`src/rtl/jury_vote_collector.sv`:
```
// Collects one locked 2-bit vote per juror during a timed session, tallies it and
// registers a verdict with a one-cycle done pulse. Optional macro: JURY_TIEBREAK_EN.
module jury_vote_collector #(
    parameter int N_JURORS    = 4,
    parameter int TIMEOUT_CYC = 1000,
    localparam int CNT_W      = $clog2(N_JURORS + 1)
) (
    input  logic                  clk,
    input  logic                  rst,
    input  logic                  start,
    input  logic [2*N_JURORS-1:0] J,
    output logic                  busy,
    output logic [N_JURORS-1:0]   locked,
    output logic                  done,
    output logic                  verdict,
    output logic                  tie,
    output logic                  timed_out,
    output logic [CNT_W-1:0]      approve_cnt,
    output logic [CNT_W-1:0]      reject_cnt,
    output logic [CNT_W-1:0]      abstain_cnt
);

    localparam int TW = (TIMEOUT_CYC > 1) ? $clog2(TIMEOUT_CYC) : 1;

    typedef enum logic [1:0] {
        S_IDLE,
        S_COLLECT,
        S_DECIDE
    } state_t;

    state_t                r_state;
    logic [TW-1:0]         r_timer;
    logic                  r_busy;
    logic [N_JURORS-1:0]   r_locked;
    logic                  r_done;
    logic                  r_verdict;
    logic                  r_tie;
    logic                  r_timed_out;
    logic [CNT_W-1:0]      r_approve;
    logic [CNT_W-1:0]      r_reject;
    logic [CNT_W-1:0]      r_abstain;
`ifdef JURY_TIEBREAK_EN
    logic                  r_j0_approve;
`endif

    logic [N_JURORS-1:0]   w_new;
    logic [CNT_W-1:0]      w_add_app;
    logic [CNT_W-1:0]      w_add_rej;
    logic [CNT_W-1:0]      w_add_abs;
    logic [CNT_W-1:0]      w_missing;
    logic                  w_all_locked;
    logic                  w_timeout;

    always_comb begin
        w_new     = '0;
        w_add_app = '0;
        w_add_rej = '0;
        w_add_abs = '0;
        w_missing = '0;
        for (int unsigned i = 0; i < N_JURORS; i++) begin
            if (!r_locked[i]) begin
                w_missing = w_missing + CNT_W'(1);
                if (J[2*i +: 2] != 2'b00) begin
                    w_new[i] = 1'b1;
                    case (J[2*i +: 2])
                        2'b01:   w_add_rej = w_add_rej + CNT_W'(1);
                        2'b10:   w_add_app = w_add_app + CNT_W'(1);
                        default: w_add_abs = w_add_abs + CNT_W'(1);
                    endcase
                end
            end
        end
        w_all_locked = &(r_locked | w_new);
        w_timeout    = (r_timer == TW'(TIMEOUT_CYC - 1));
    end

    always_ff @(posedge clk) begin
        if (rst) begin
            r_state     <= S_IDLE;
            r_timer     <= '0;
            r_busy      <= 1'b0;
            r_locked    <= '0;
            r_done      <= 1'b0;
            r_verdict   <= 1'b0;
            r_tie       <= 1'b0;
            r_timed_out <= 1'b0;
            r_approve   <= '0;
            r_reject    <= '0;
            r_abstain   <= '0;
`ifdef JURY_TIEBREAK_EN
            r_j0_approve <= 1'b0;
`endif
        end else begin
            r_done <= 1'b0;
            case (r_state)
                S_IDLE: begin
                    if (start) begin
                        r_state     <= S_COLLECT;
                        r_busy      <= 1'b1;
                        r_timer     <= '0;
                        r_locked    <= '0;
                        r_verdict   <= 1'b0;
                        r_tie       <= 1'b0;
                        r_timed_out <= 1'b0;
                        r_approve   <= '0;
                        r_reject    <= '0;
                        r_abstain   <= '0;
`ifdef JURY_TIEBREAK_EN
                        r_j0_approve <= 1'b0;
`endif
                    end
                end
                S_COLLECT: begin
                    r_locked  <= r_locked | w_new;
                    r_approve <= r_approve + w_add_app;
                    r_reject  <= r_reject + w_add_rej;
                    r_abstain <= r_abstain + w_add_abs;
                    r_timer   <= r_timer + TW'(1);
`ifdef JURY_TIEBREAK_EN
                    if (w_new[0] && J[1:0] == 2'b10)
                        r_j0_approve <= 1'b1;
`endif
                    // all-locked takes priority over a coincident timeout
                    if (w_all_locked) begin
                        r_state <= S_DECIDE;
                    end else if (w_timeout) begin
                        r_state     <= S_DECIDE;
                        r_timed_out <= 1'b1;
                    end
                end
                S_DECIDE: begin
                    r_abstain <= r_abstain + w_missing;
                    r_locked  <= '1;
                    r_tie     <= (r_approve == r_reject);
`ifdef JURY_TIEBREAK_EN
                    r_verdict <= (r_approve > r_reject) ||
                                 ((r_approve == r_reject) && r_j0_approve);
`else
                    r_verdict <= (r_approve > r_reject);
`endif
                    r_busy    <= 1'b0;
                    r_done    <= 1'b1;
                    r_state   <= S_IDLE;
                end
                default: begin
                    r_state <= S_IDLE;
                    r_busy  <= 1'b0;
                end
            endcase
        end
    end

    assign busy        = r_busy;
    assign locked      = r_locked;
    assign done        = r_done;
    assign verdict     = r_verdict;
    assign tie         = r_tie;
    assign timed_out   = r_timed_out;
    assign approve_cnt = r_approve;
    assign reject_cnt  = r_reject;
    assign abstain_cnt = r_abstain;

endmodule
```
`config.mk`:
```
export PLATFORM = asap7
export DESIGN_NAME = jury_vote_collector
export DESIGN_NICKNAME = d
export VERILOG_FILES = /design/src/rtl/jury_vote_collector.sv
export SDC_FILE = /design/constraint.sdc
export NUM_CORES = 1
export LEC_CHECK = 0
export CELL_PAD_IN_SITES_DETAIL_PLACEMENT = 0
export CELL_PAD_IN_SITES_GLOBAL_PLACEMENT = 1
export CORE_ASPECT_RATIO = 1.4
export CORE_UTILIZATION = 49
export CORNER = BC
export DETAILED_ROUTE_END_ITERATION = 8
export DONT_BUFFER_PORTS = 1
export PLACE_DENSITY = 0.85
export SLEW_MARGIN = 20
export SYNTH_ARGS = -nofsm -noshare
export SYNTH_HDL_FRONTEND = slang
export SYNTH_SLANG_ARGS = --single-unit
export TNS_END_PERCENT = 10
```
`constraint.sdc`:
```
# times in ps, capacitances in fF
create_clock -name clk -period 450 [get_ports clk]
set_input_delay 135 -clock clk [delete_from_list [all_inputs] [get_ports clk]]
set_output_delay 135 -clock clk [all_outputs]
set_load 1 [all_outputs]
```
# After elaboration in Yosys (flattened, before gate mapping)
# Index checks and enable logic that the tools add are counted.
totals:
  reg_bits: 30
  input_bits: 11
  output_inout_bits: 18
  wordCells: 135
classes:
  n_addsub: 17
  n_lt_le_gt_ge: 1
  eq_ne: 16
  mux: 69
  bitwise: 2
  reduce_logical: 19
ops:
  columns: ["op", "count"]
  rows:
  - ["two-way mux 3 bit", 31]
  - ["adder 3 x 1 -> 3 bit (second input constant)", 12]
  - ["two-way mux 1 bit", 23]
  - ["one-hot mux 10 bit (2 select lines)", 1]
  - ["adder 3 bit", 4]
  - ["one-hot mux 3 bit (2 select lines)", 2]
  - ["one-hot mux 4 bit (3 select lines)", 1]
  - ["nonzero test 2 bit", 6]
  - ["adder 10 x 1 -> 10 bit (second input constant)", 1]
  - ["== test 10 bit (second input constant)", 1]
  - ["== test 2 x 1 -> 1 bit (second input constant)", 5]
  - ["== test 2 bit (second input constant)", 5]
  - ["two-way mux 10 bit", 1]
  - ["AND reduction 2 bit", 5]
  - ["one-hot mux 3 bit (3 select lines)", 1]
  - ["one-hot mux 1 bit (2 select lines)", 4]
  - ["AND reduction 4 bit", 2]
  - ["OR reduction 2 bit", 4]
  - ["two-way mux 2 bit", 3]
  - ["!= test 2 bit (second input constant)", 3]
  - ["two-way mux 4 bit", 1]
  - ["bitwise OR 4 bit", 1]
  - ["one-hot mux 2 bit (2 select lines)", 1]
  - ["== test 3 bit", 1]
  - ["5 further kinds", 5]

# Depth between registers and ports, before layout
# Gate-level depths: netlist of the first run.
depth:
  depth_word: 19
  depth_mapped: 12

# Least setup slack after synthesis of the first run
# No wires, ideal clock.
synth_timing:
  path_type: "in2reg"
  startpoint: "input J[2]"
  endpoint: "register r_approve[2] (netlist: approve_cnt[2])"
  setup_ps: 15.0
  t_arrival_ps: 360.5
  required_ps: 435.0
  slack_ps: 74.4
  stages: 10
  path_buffers: 0
  cell_sequence: "INVx1 AND3x1 FAx1 OR3x1 AND2x2 AND2x2 FAx1 XNOR2x2 AO221x1 OA21x2"
synth_via:
  elab_chain_cells: 14
  word_cells_on_any_way: 15
synth_rtl:
  columns: ["element", "line_no", "rtl"]
  rows:
  - ["start: declaration", "11", "input logic [2*N_JURORS-1:0] J,"]
  - ["== test 2 bit", "65", "case (J[2*i +: 2])"]
  - ["two-way mux 3 bit", "65", null]
  - ["two-way mux 3 bit *", "63", "if (J[2*i +: 2] != 2'b00) begin"]
  - ["two-way mux 3 bit *", "61", "if (!r_locked[i]) begin"]
  - ["adder 3 x 1 -> 3 bit", "67", "2'b10: w_add_app = w_add_app + CNT_W'(1);"]
  - ["two-way mux 3 bit", "65", null]
  - ["two-way mux 3 bit", "63", null]
  - ["two-way mux 3 bit *", "61", null]
  - ["adder 3 x 1 -> 3 bit", "67", null]
  - ["two-way mux 3 bit", "65", null]
  - ["two-way mux 3 bit", "63", null]
  - ["two-way mux 3 bit *", "61", null]
  - ["adder 3 bit *", "115", "r_approve <= r_approve + w_add_app;"]
  - ["one-hot mux 3 bit (2 select lines) *", "95", "case (r_state)"]
  - ["end signal: assignment", "115", null]
  - ["end: declaration", "39", "logic [CNT_W-1:0] r_approve;"]
# Mark *: on every way between the ends. The rest lies on a longest branch, timed or not.
# A chain may end at the register's enable or synchronous reset.

# Worst setup path after layout of the first run
# Same ends and word-level chain as after synthesis.

==> impl_metrics.py, run 1 <==
metrics = {
    "outcome": {
        "status": "completed",
    },
    "power": {
        "total_leakage_power_nw": 19.7,
        "powerDensity_nw_per_um2": 8600,
        "pwr-share-clk": 0.207,
        "total_power_w": 0.000276,
        "ir_drop_mv": 1.90,
        "comb_power_share": 0.340,
        "seq_power_share": 0.453,
        "p_sw_frac": 0.341,
        "p_sw_w": 0.0000941,
        "p_int_w": 0.000181,
    },
    "worst_setup_path": {
        "rrSetupSlack_ps": 138,
        "reg2reg_from": "locked[2]$_SDFFE_PP0P_",
        "worstSetupEndpointType": "flop",
        "r2r-end": "approve_cnt[2]$_SDFFE_PP0P_",
        "cp.required_ps": 478,
        "cp-startpoint": "J[2]",
        "worst-setup-path-type": "primary input to flop",
        "worstSetupEndpoint": "approve_cnt[2]$_SDFFE_PP0P_",
        "r2r_cells": 9,
        "start_kind": "primary input",
        "crit_fanout": 4,
        "critPathArrivalTime_ps": 377,
    },
    "final_layout": {
        "instances_no_fill": 319,
        "diodes": 0,
        "final_cell_mix": "40 x INVx1, 30 x DFFHQNx1, 19 x AND3x1",
        "area_growth_syn_to_layout_pct": 5.32,
        "finalInstanceArea_sq_um": 32.0,
        "fin_nets": 268,
        "n_fill_cell": 350,
        "final_common_cell": "INVx1",
        "drive_gt1_frac": 0.259,
    },
    "synth": {
        "syn_inst": 255,
        "yosysSeqAreaShare": 0.288,
        "synth_area_sq_um": 30.4,
        "synth.top_cell.area_share": 0.288,
        "synth_warnings": 1,
        "synth_cell_types": 36,
        "synth_top_cell_by_area": "DFFHQNx1",
        "syn_avg_cell_area_sq_um": 0.119,
        "async_flop_share": 0,
        "ys_top_cells_by_area": "DFFHQNx1 29%, INVx1 5.8%, AND3x1 5.5%, XNOR2x2 4.2%, AO21x1 4.0%",
        "ys_ff_latch": 30,
        "synth_fp_nets": 272,
        "ys.flop_type": "DFFHQNx1",
    },
    "placed_design": {
        "placed_area_sq_um": 31.5,
        "hpwl_um": 459,
        "io_buffers": 0,
        "gp_congestion": 0.522,
        "placed_cells": 312,
        "place_ws_ps": 59.4,
    },
    "drt": {
        "drt_iter0_markers": 60,
        "ant_nets": 0,
        "wl_per_cell_um": 1.84,
        "viasPerCell": 6.87,
        "first_pass_iters": 2,
        "vias": 2191,
        "drcViolationCount": 0,
        "wirelength_um": 586,
    },
    "hold_path": {
        "hp-class": "flop to flop",
        "hold_depth": 1,
    },
    "global_route": {
        "grt_max_degree": 19,
        "grt_pass1_vias": 2020,
        "grt.total_usage": 0.0756,
        "overflow": 0,
        "grt_pass1_wl_um": 943,
    },
    "timing": {
        "fin_skew_ps": 2.81,
        "slew_violations": 0,
        "setup-tns-final_ps": 0,
        "hold_viol": 0,
        "fin_ws_ps": 102,
        "slew_headroom": 0.725,
        "rsz0062_at_grt": "false",
        "min_period_ps": 348,
        "fmax_mhz": 2870,
        "worst_pin_slew_ps": 87.9,
        "post-route-period-util": 0.774,
        "setup_violations": 0,
    },
    "clock_network": {
        "numCtsBuffers": 5,
        "cts_setup_buffers": 0,
        "cts_sinks": 30,
        "cts_tree": "done",
        "clk_pin_slew_ps": 20,
        "ctsHoldBuffers": 0,
        "cts_root_buf": "BUFx2",
        "post_cts_resize_count": 0,
        "h-tree-depth": 2,
        "insertion_delay_ps": 37,
        "clock_path_buffers": 2,
    },
    "floorplan": {
        "die_h_um": 11.3,
        "ios": 29,
        "fp.dieW_um": 8.66,
        "initial_core_util": 0.503,
        "die-area_sq_um": 98.0,
        "coreArea_sq_um": 60.5,
        "rows": 34,
    },
    "job": {
        "cap_viol_max_count": 0,
    },
}
## cells in the mapped netlist (2+ instances only)
library cell  number
AO221x1            3
AOI21x1            7
AOI211x1           2
XOR2x2             4
AND3x1            19
FAx1               6
OR3x1             11
OAI22x1            2
NOR2x1            11
OAI21x1            8
OA211x2           10
OR5x1              3
INVx1             40
DFFHQNx1          30
OR4x1              7
OA21x2            11
AND2x2            12
OA33x2             2
AO21x1            14
OR2x2              5
AO32x1             4
NAND2x1           13
XNOR2x2            8
MAJx2              2
AND4x1             2
BUFx2              9
## worst max-delay path: stages
cell,delay (ps)
INVx1,6
AND3x1,24
FAx1,60
OR3x1,34
AND2x2,20
AND2x2,17
FAx1,18
XNOR2x2,26
AO221x1,18
OA21x2,16
## cell type report
type / count / area (sq um) / share of cell area
multi-input combinational: 172 / 18.9 / 0.589
sequential: 30 / 8.75 / 0.273
tap: 68 / 1.98 / 0.0619
inverter: 42 / 1.90 / 0.0592
clock buffer: 6 / 0.481 / 0.0150
clock inverter: 1 / 0.0729 / 0.00228
## registers in the layout, indices dropped and copies added (netlist names)
signal,cells
locked,4
done,1
r_state,2
tie,1
verdict,1
approve_cnt,3
abstain_cnt,3
r_timer,10
reject_cnt,3
timed_out,1
busy,1
## routing by layer
| layer | global-route usage | routed length (um) | vias to the layer above |
|---|---|---|---|
| M1 | - | - | 850 |
| M2 | 0.150 | 203 | 1191 |
| M3 | 0.160 | 295 | 128 |
| M4 | 0.0291 | 58 | 22 |
| M5 | 0.0285 | 29 | 0 |
| M6 | 0 | 0 | 0 |
| M7 | 0 | 0 | - |
## cell families (layout without fill, tap and decap cells)
group,after synthesis,count (layout),synth area share
adders and majority gates,8,8,0.0489
AOI/OAI and AO/OA,63,63,0.233
buffers and inverters,53,49,0.0925
DFF,30,30,0.288
xor gates and xnor gates,13,13,0.0690
and+or+nand+nor,88,88,0.268
## metrics by stage
step                      hold slack [ps]   util
after floorplan                      40.7      -
after global placement               42.0  0.520
after detailed placement             42.6  0.520
after CTS                            42.8  0.530
after global routing                 45.1  0.530
final                                42.5  0.530
## power by group through the flow
stage / Combinational, W / Clock, W / Sequential, W
global placement: 0.0000939 / 0 / 0.000129
CTS: 0.0000945 / 0.0000575 / 0.000125
detailed placement: 0.0000944 / 0 / 0.000129
global route: 0.0000985 / 0.0000604 / 0.000126
finish: 0.0000938 / 0.0000571 / 0.000125
floorplan: 0.0000959 / 0 / 0.000123
## how the worst min path moves through the flow
| stage | endpoint | slack [ps] | start |
|---|---|---|---|
| after floorplan | r_timer[4]$_SDFFE_PP0P_ | 41 | r_timer[4]$_SDFFE_PP0P_ |
| after global routing | r_timer[4]$_SDFFE_PP0P_ | 45 | r_timer[4]$_SDFFE_PP0P_ |
| after global placement | r_timer[4]$_SDFFE_PP0P_ | 42 | r_timer[4]$_SDFFE_PP0P_ |
| after detailed placement | r_timer[4]$_SDFFE_PP0P_ | 43 | r_timer[4]$_SDFFE_PP0P_ |
| final | r_timer[4]$_SDFFE_PP0P_ | 43 | r_timer[4]$_SDFFE_PP0P_ |
| after CTS | r_timer[4]$_SDFFE_PP0P_ | 43 | r_timer[4]$_SDFFE_PP0P_ |
Note: power is estimated with default switching activity, not from simulation.
==> run 2: changes to the inputs <==
--- a/config.mk
+++ b/config.mk
@@ -5,6 +5,7 @@
 export SDC_FILE = /design/constraint.sdc
 export NUM_CORES = 1
 export LEC_CHECK = 0
+export ABC_AREA = 1
 export CELL_PAD_IN_SITES_DETAIL_PLACEMENT = 0
 export CELL_PAD_IN_SITES_GLOBAL_PLACEMENT = 1
 export CORE_ASPECT_RATIO = 1.4
==> constraint.sdc (replaced) <==
# times in ps, capacitances in fF
create_clock -name clk -period 340 [get_ports clk]
set_input_delay 102 -clock clk [delete_from_list [all_inputs] [get_ports clk]]
set_output_delay 102 -clock clk [all_outputs]
set_load 1 [all_outputs]
==> impl_metrics.py, run 2 <==
metrics = {
    "outcome": {
        "status": "completed",
    },
    "timing": {
        "rsz0062_at_grt": "false",
        "fmax_mhz": 3100,
        "slew_violations": 0,
        "min_period_ps": 323,
        "fin_skew_ps": 2.77,
        "worst_pin_slew_ps": 104,
        "hold_viol": 0,
        "post-route-period-util": 0.949,
        "hold-worst-slack_ps": 37.0,
        "slew_headroom": 0.677,
        "setup_violations": 0,
    },
    "placed_design": {
        "io_buffers": 0,
        "gp_congestion": 0.615,
        "hpwl_um": 436,
        "placed_cells": 341,
    },
    "drt": {
        "wirelength_um": 534,
        "drcViolationCount": 0,
        "vias": 2052,
        "viasPerCell": 5.91,
        "wl_per_cell_um": 1.54,
        "drt_iter0_markers": 38,
        "first_pass_iters": 2,
        "ant_nets": 0,
    },
    "final_layout": {
        "top_register": "r_timer",
        "utilization": 0.529,
        "diodes": 0,
        "area_growth_syn_to_layout_pct": 6.19,
        "n_fill_cell": 364,
        "multi_input_area_sq_um": 19.3,
        "largest_reg_flops": 10,
        "final_cell_mix": "47 x INVx1, 30 x DFFHQNx1, 24 x AND3x1",
        "regArea_sq_um": 8.75,
        "fin_nets": 295,
        "instances_no_fill": 347,
        "drive_gt1_frac": 0.278,
        "final_common_cell": "INVx1",
    },
    "floorplan": {
        "die-area_sq_um": 102,
        "ios": 29,
        "die_h_um": 11.6,
        "initial_core_util": 0.498,
        "fp.dieW_um": 8.83,
        "coreArea_sq_um": 64.3,
        "rows": 35,
    },
    "synth": {
        "synth_most_common_cell": "INVx1",
        "synth_area_sq_um": 32.0,
        "ys_top_cells_by_area": "DFFHQNx1 27%, AND3x1 6.6%, INVx1 6.4%, NAND2x1 5.7%, NOR2x1 5.5%",
        "syn_inst": 274,
        "synth_cell_types": 35,
        "synth.top_cell.area_share": 0.273,
        "synth_warnings": 1,
        "netlist_top_cells_count": "47 x INVx1, 30 x DFFHQNx1, 24 x AND3x1",
        "synth_fp_nets": 291,
        "yosysSeqAreaShare": 0.273,
        "async_flop_share": 0,
        "syn_avg_cell_area_sq_um": 0.117,
        "synth_top_cell_by_area": "DFFHQNx1",
        "ys.flop_type": "DFFHQNx1",
        "ys_ff_latch": 30,
    },
    "global_route": {
        "grt_use_m4": 0.0239,
        "busiest_layer": "M3",
        "grt_pass1_vias": 2116,
        "grt_pass1_wl_um": 921,
        "grt.total_usage": 0.0695,
        "grt_max_degree": 21,
        "grt.m3_usage": 0.159,
        "overflow": 0,
        "m2_usage": 0.125,
    },
    "worst_setup_path": {
        "cp_num_buf_inv": 1,
        "worstSetupEndpointType": "flop",
        "worst-setup-path-type": "primary input to flop",
        "critPathArrivalTime_ps": 351,
        "cp.required_ps": 369,
        "path_common_cell": "FAx1",
        "cpPeakStageDelay_ps": 69,
        "cp_slowest_cell": "FAx1",
        "crit_chain": "AND3x1, FAx1, NOR3x2, INVx2, AND2x2, OAI21x1, OA21x2, FAx1, XNOR2x2, OR2x2, NAND2x1, AOI21x1",
        "crit_family": "simple AND/OR/NAND/NOR gates",
        "crit_fanout": 3,
        "start_kind": "primary input",
    },
    "clock_network": {
        "numCtsBuffers": 5,
        "insertion_delay_ps": 36,
        "cts_tree": "done",
        "h-tree-depth": 2,
        "clock_path_buffers": 2,
        "clk_pin_slew_ps": 20,
        "cts_root_buf": "BUFx2",
        "ctsHoldBuffers": 0,
        "cts_setup_buffers": 0,
        "cts_sinks": 30,
        "post_cts_resize_count": 0,
    },
    "power": {
        "total_leakage_power_nw": 20.9,
        "total_power_w": 0.000344,
        "ir_drop_mv": 1.97,
        "powerDensity_nw_per_um2": 10100,
    },
    "hold_path": {
        "hp-class": "flop to flop",
    },
    "job": {
        "cap_viol_max_count": 0,
    },
}
==> run 2: worst paths after layout <==
kind,slack [ps],cells after the start,to,from
setup / recovery,17,12,abstain_cnt[2]$_SDFFE_PP0P_,J[0]
hold / removal,37,1,timed_out$_SDFFE_PP0P_,timed_out$_SDFFE_PP0P_
setup reg to reg,39,12,abstain_cnt[2]$_SDFFE_PP0P_,locked[0]$_SDFFE_PP0P_
hold reg to reg,37,1,timed_out$_SDFFE_PP0P_,timed_out$_SDFFE_PP0P_
==> run 2: logic make-up (layout without fill, tap and decap cells) <==
logic type / count (synthesis) / in the layout / synth area share
AO/OA/AOI/OAI: 66 / 66 / 0.232
AND/OR/NAND/NOR: 96 / 96 / 0.294
flip-flops: 30 / 30 / 0.273
buffers and inverters: 68 / 71 / 0.123
XOR/XNOR: 8 / 8 / 0.0401
adder cells (fa/ha/maj): 6 / 6 / 0.0382
==> run 2: layout make-up <==
class,instances,area share
clock buffers,6,0.0141
well taps,70,0.0600
multi-input cells,176,0.569
flip-flops and latches,30,0.257
repair buffers,6,0.0154
inverters,59,0.0844
==> run 2: layer usage <==
metal  share of wire  wire length [um]
M2              0.34               184
M3              0.54               286
M4             0.064                34
M5             0.052                28
M6                 0                 0
M7                 0                 0
==> run 2: metrics by stage <==
step / area, sq um / setup WS, ps / TNS [ps]
3_5_place_dp: 33.5 / -28.0 / -52.6
4_1_cts: 34.0 / 17.6 / 0
3_3_place_gp: 33.5 / -25.3 / -48.7
5_1_grt: 34.0 / 10.7 / 0
6_report: 34.0 / 17.4 / 0
2_1_floorplan: 32.0 / -17.7 / -33.6
==> run 2: power breakdown <==
| group | total (W) | leakage, nW | switching, W | internal, W |
|---|---|---|---|---|
| Clock | 0.0000715 | 0.304 | 0.0000445 | 0.0000269 |
| Combinational | 0.000120 | 15.7 | 0.0000679 | 0.0000525 |
| Sequential | 0.000153 | 4.92 | 0.00000902 | 0.000143 |
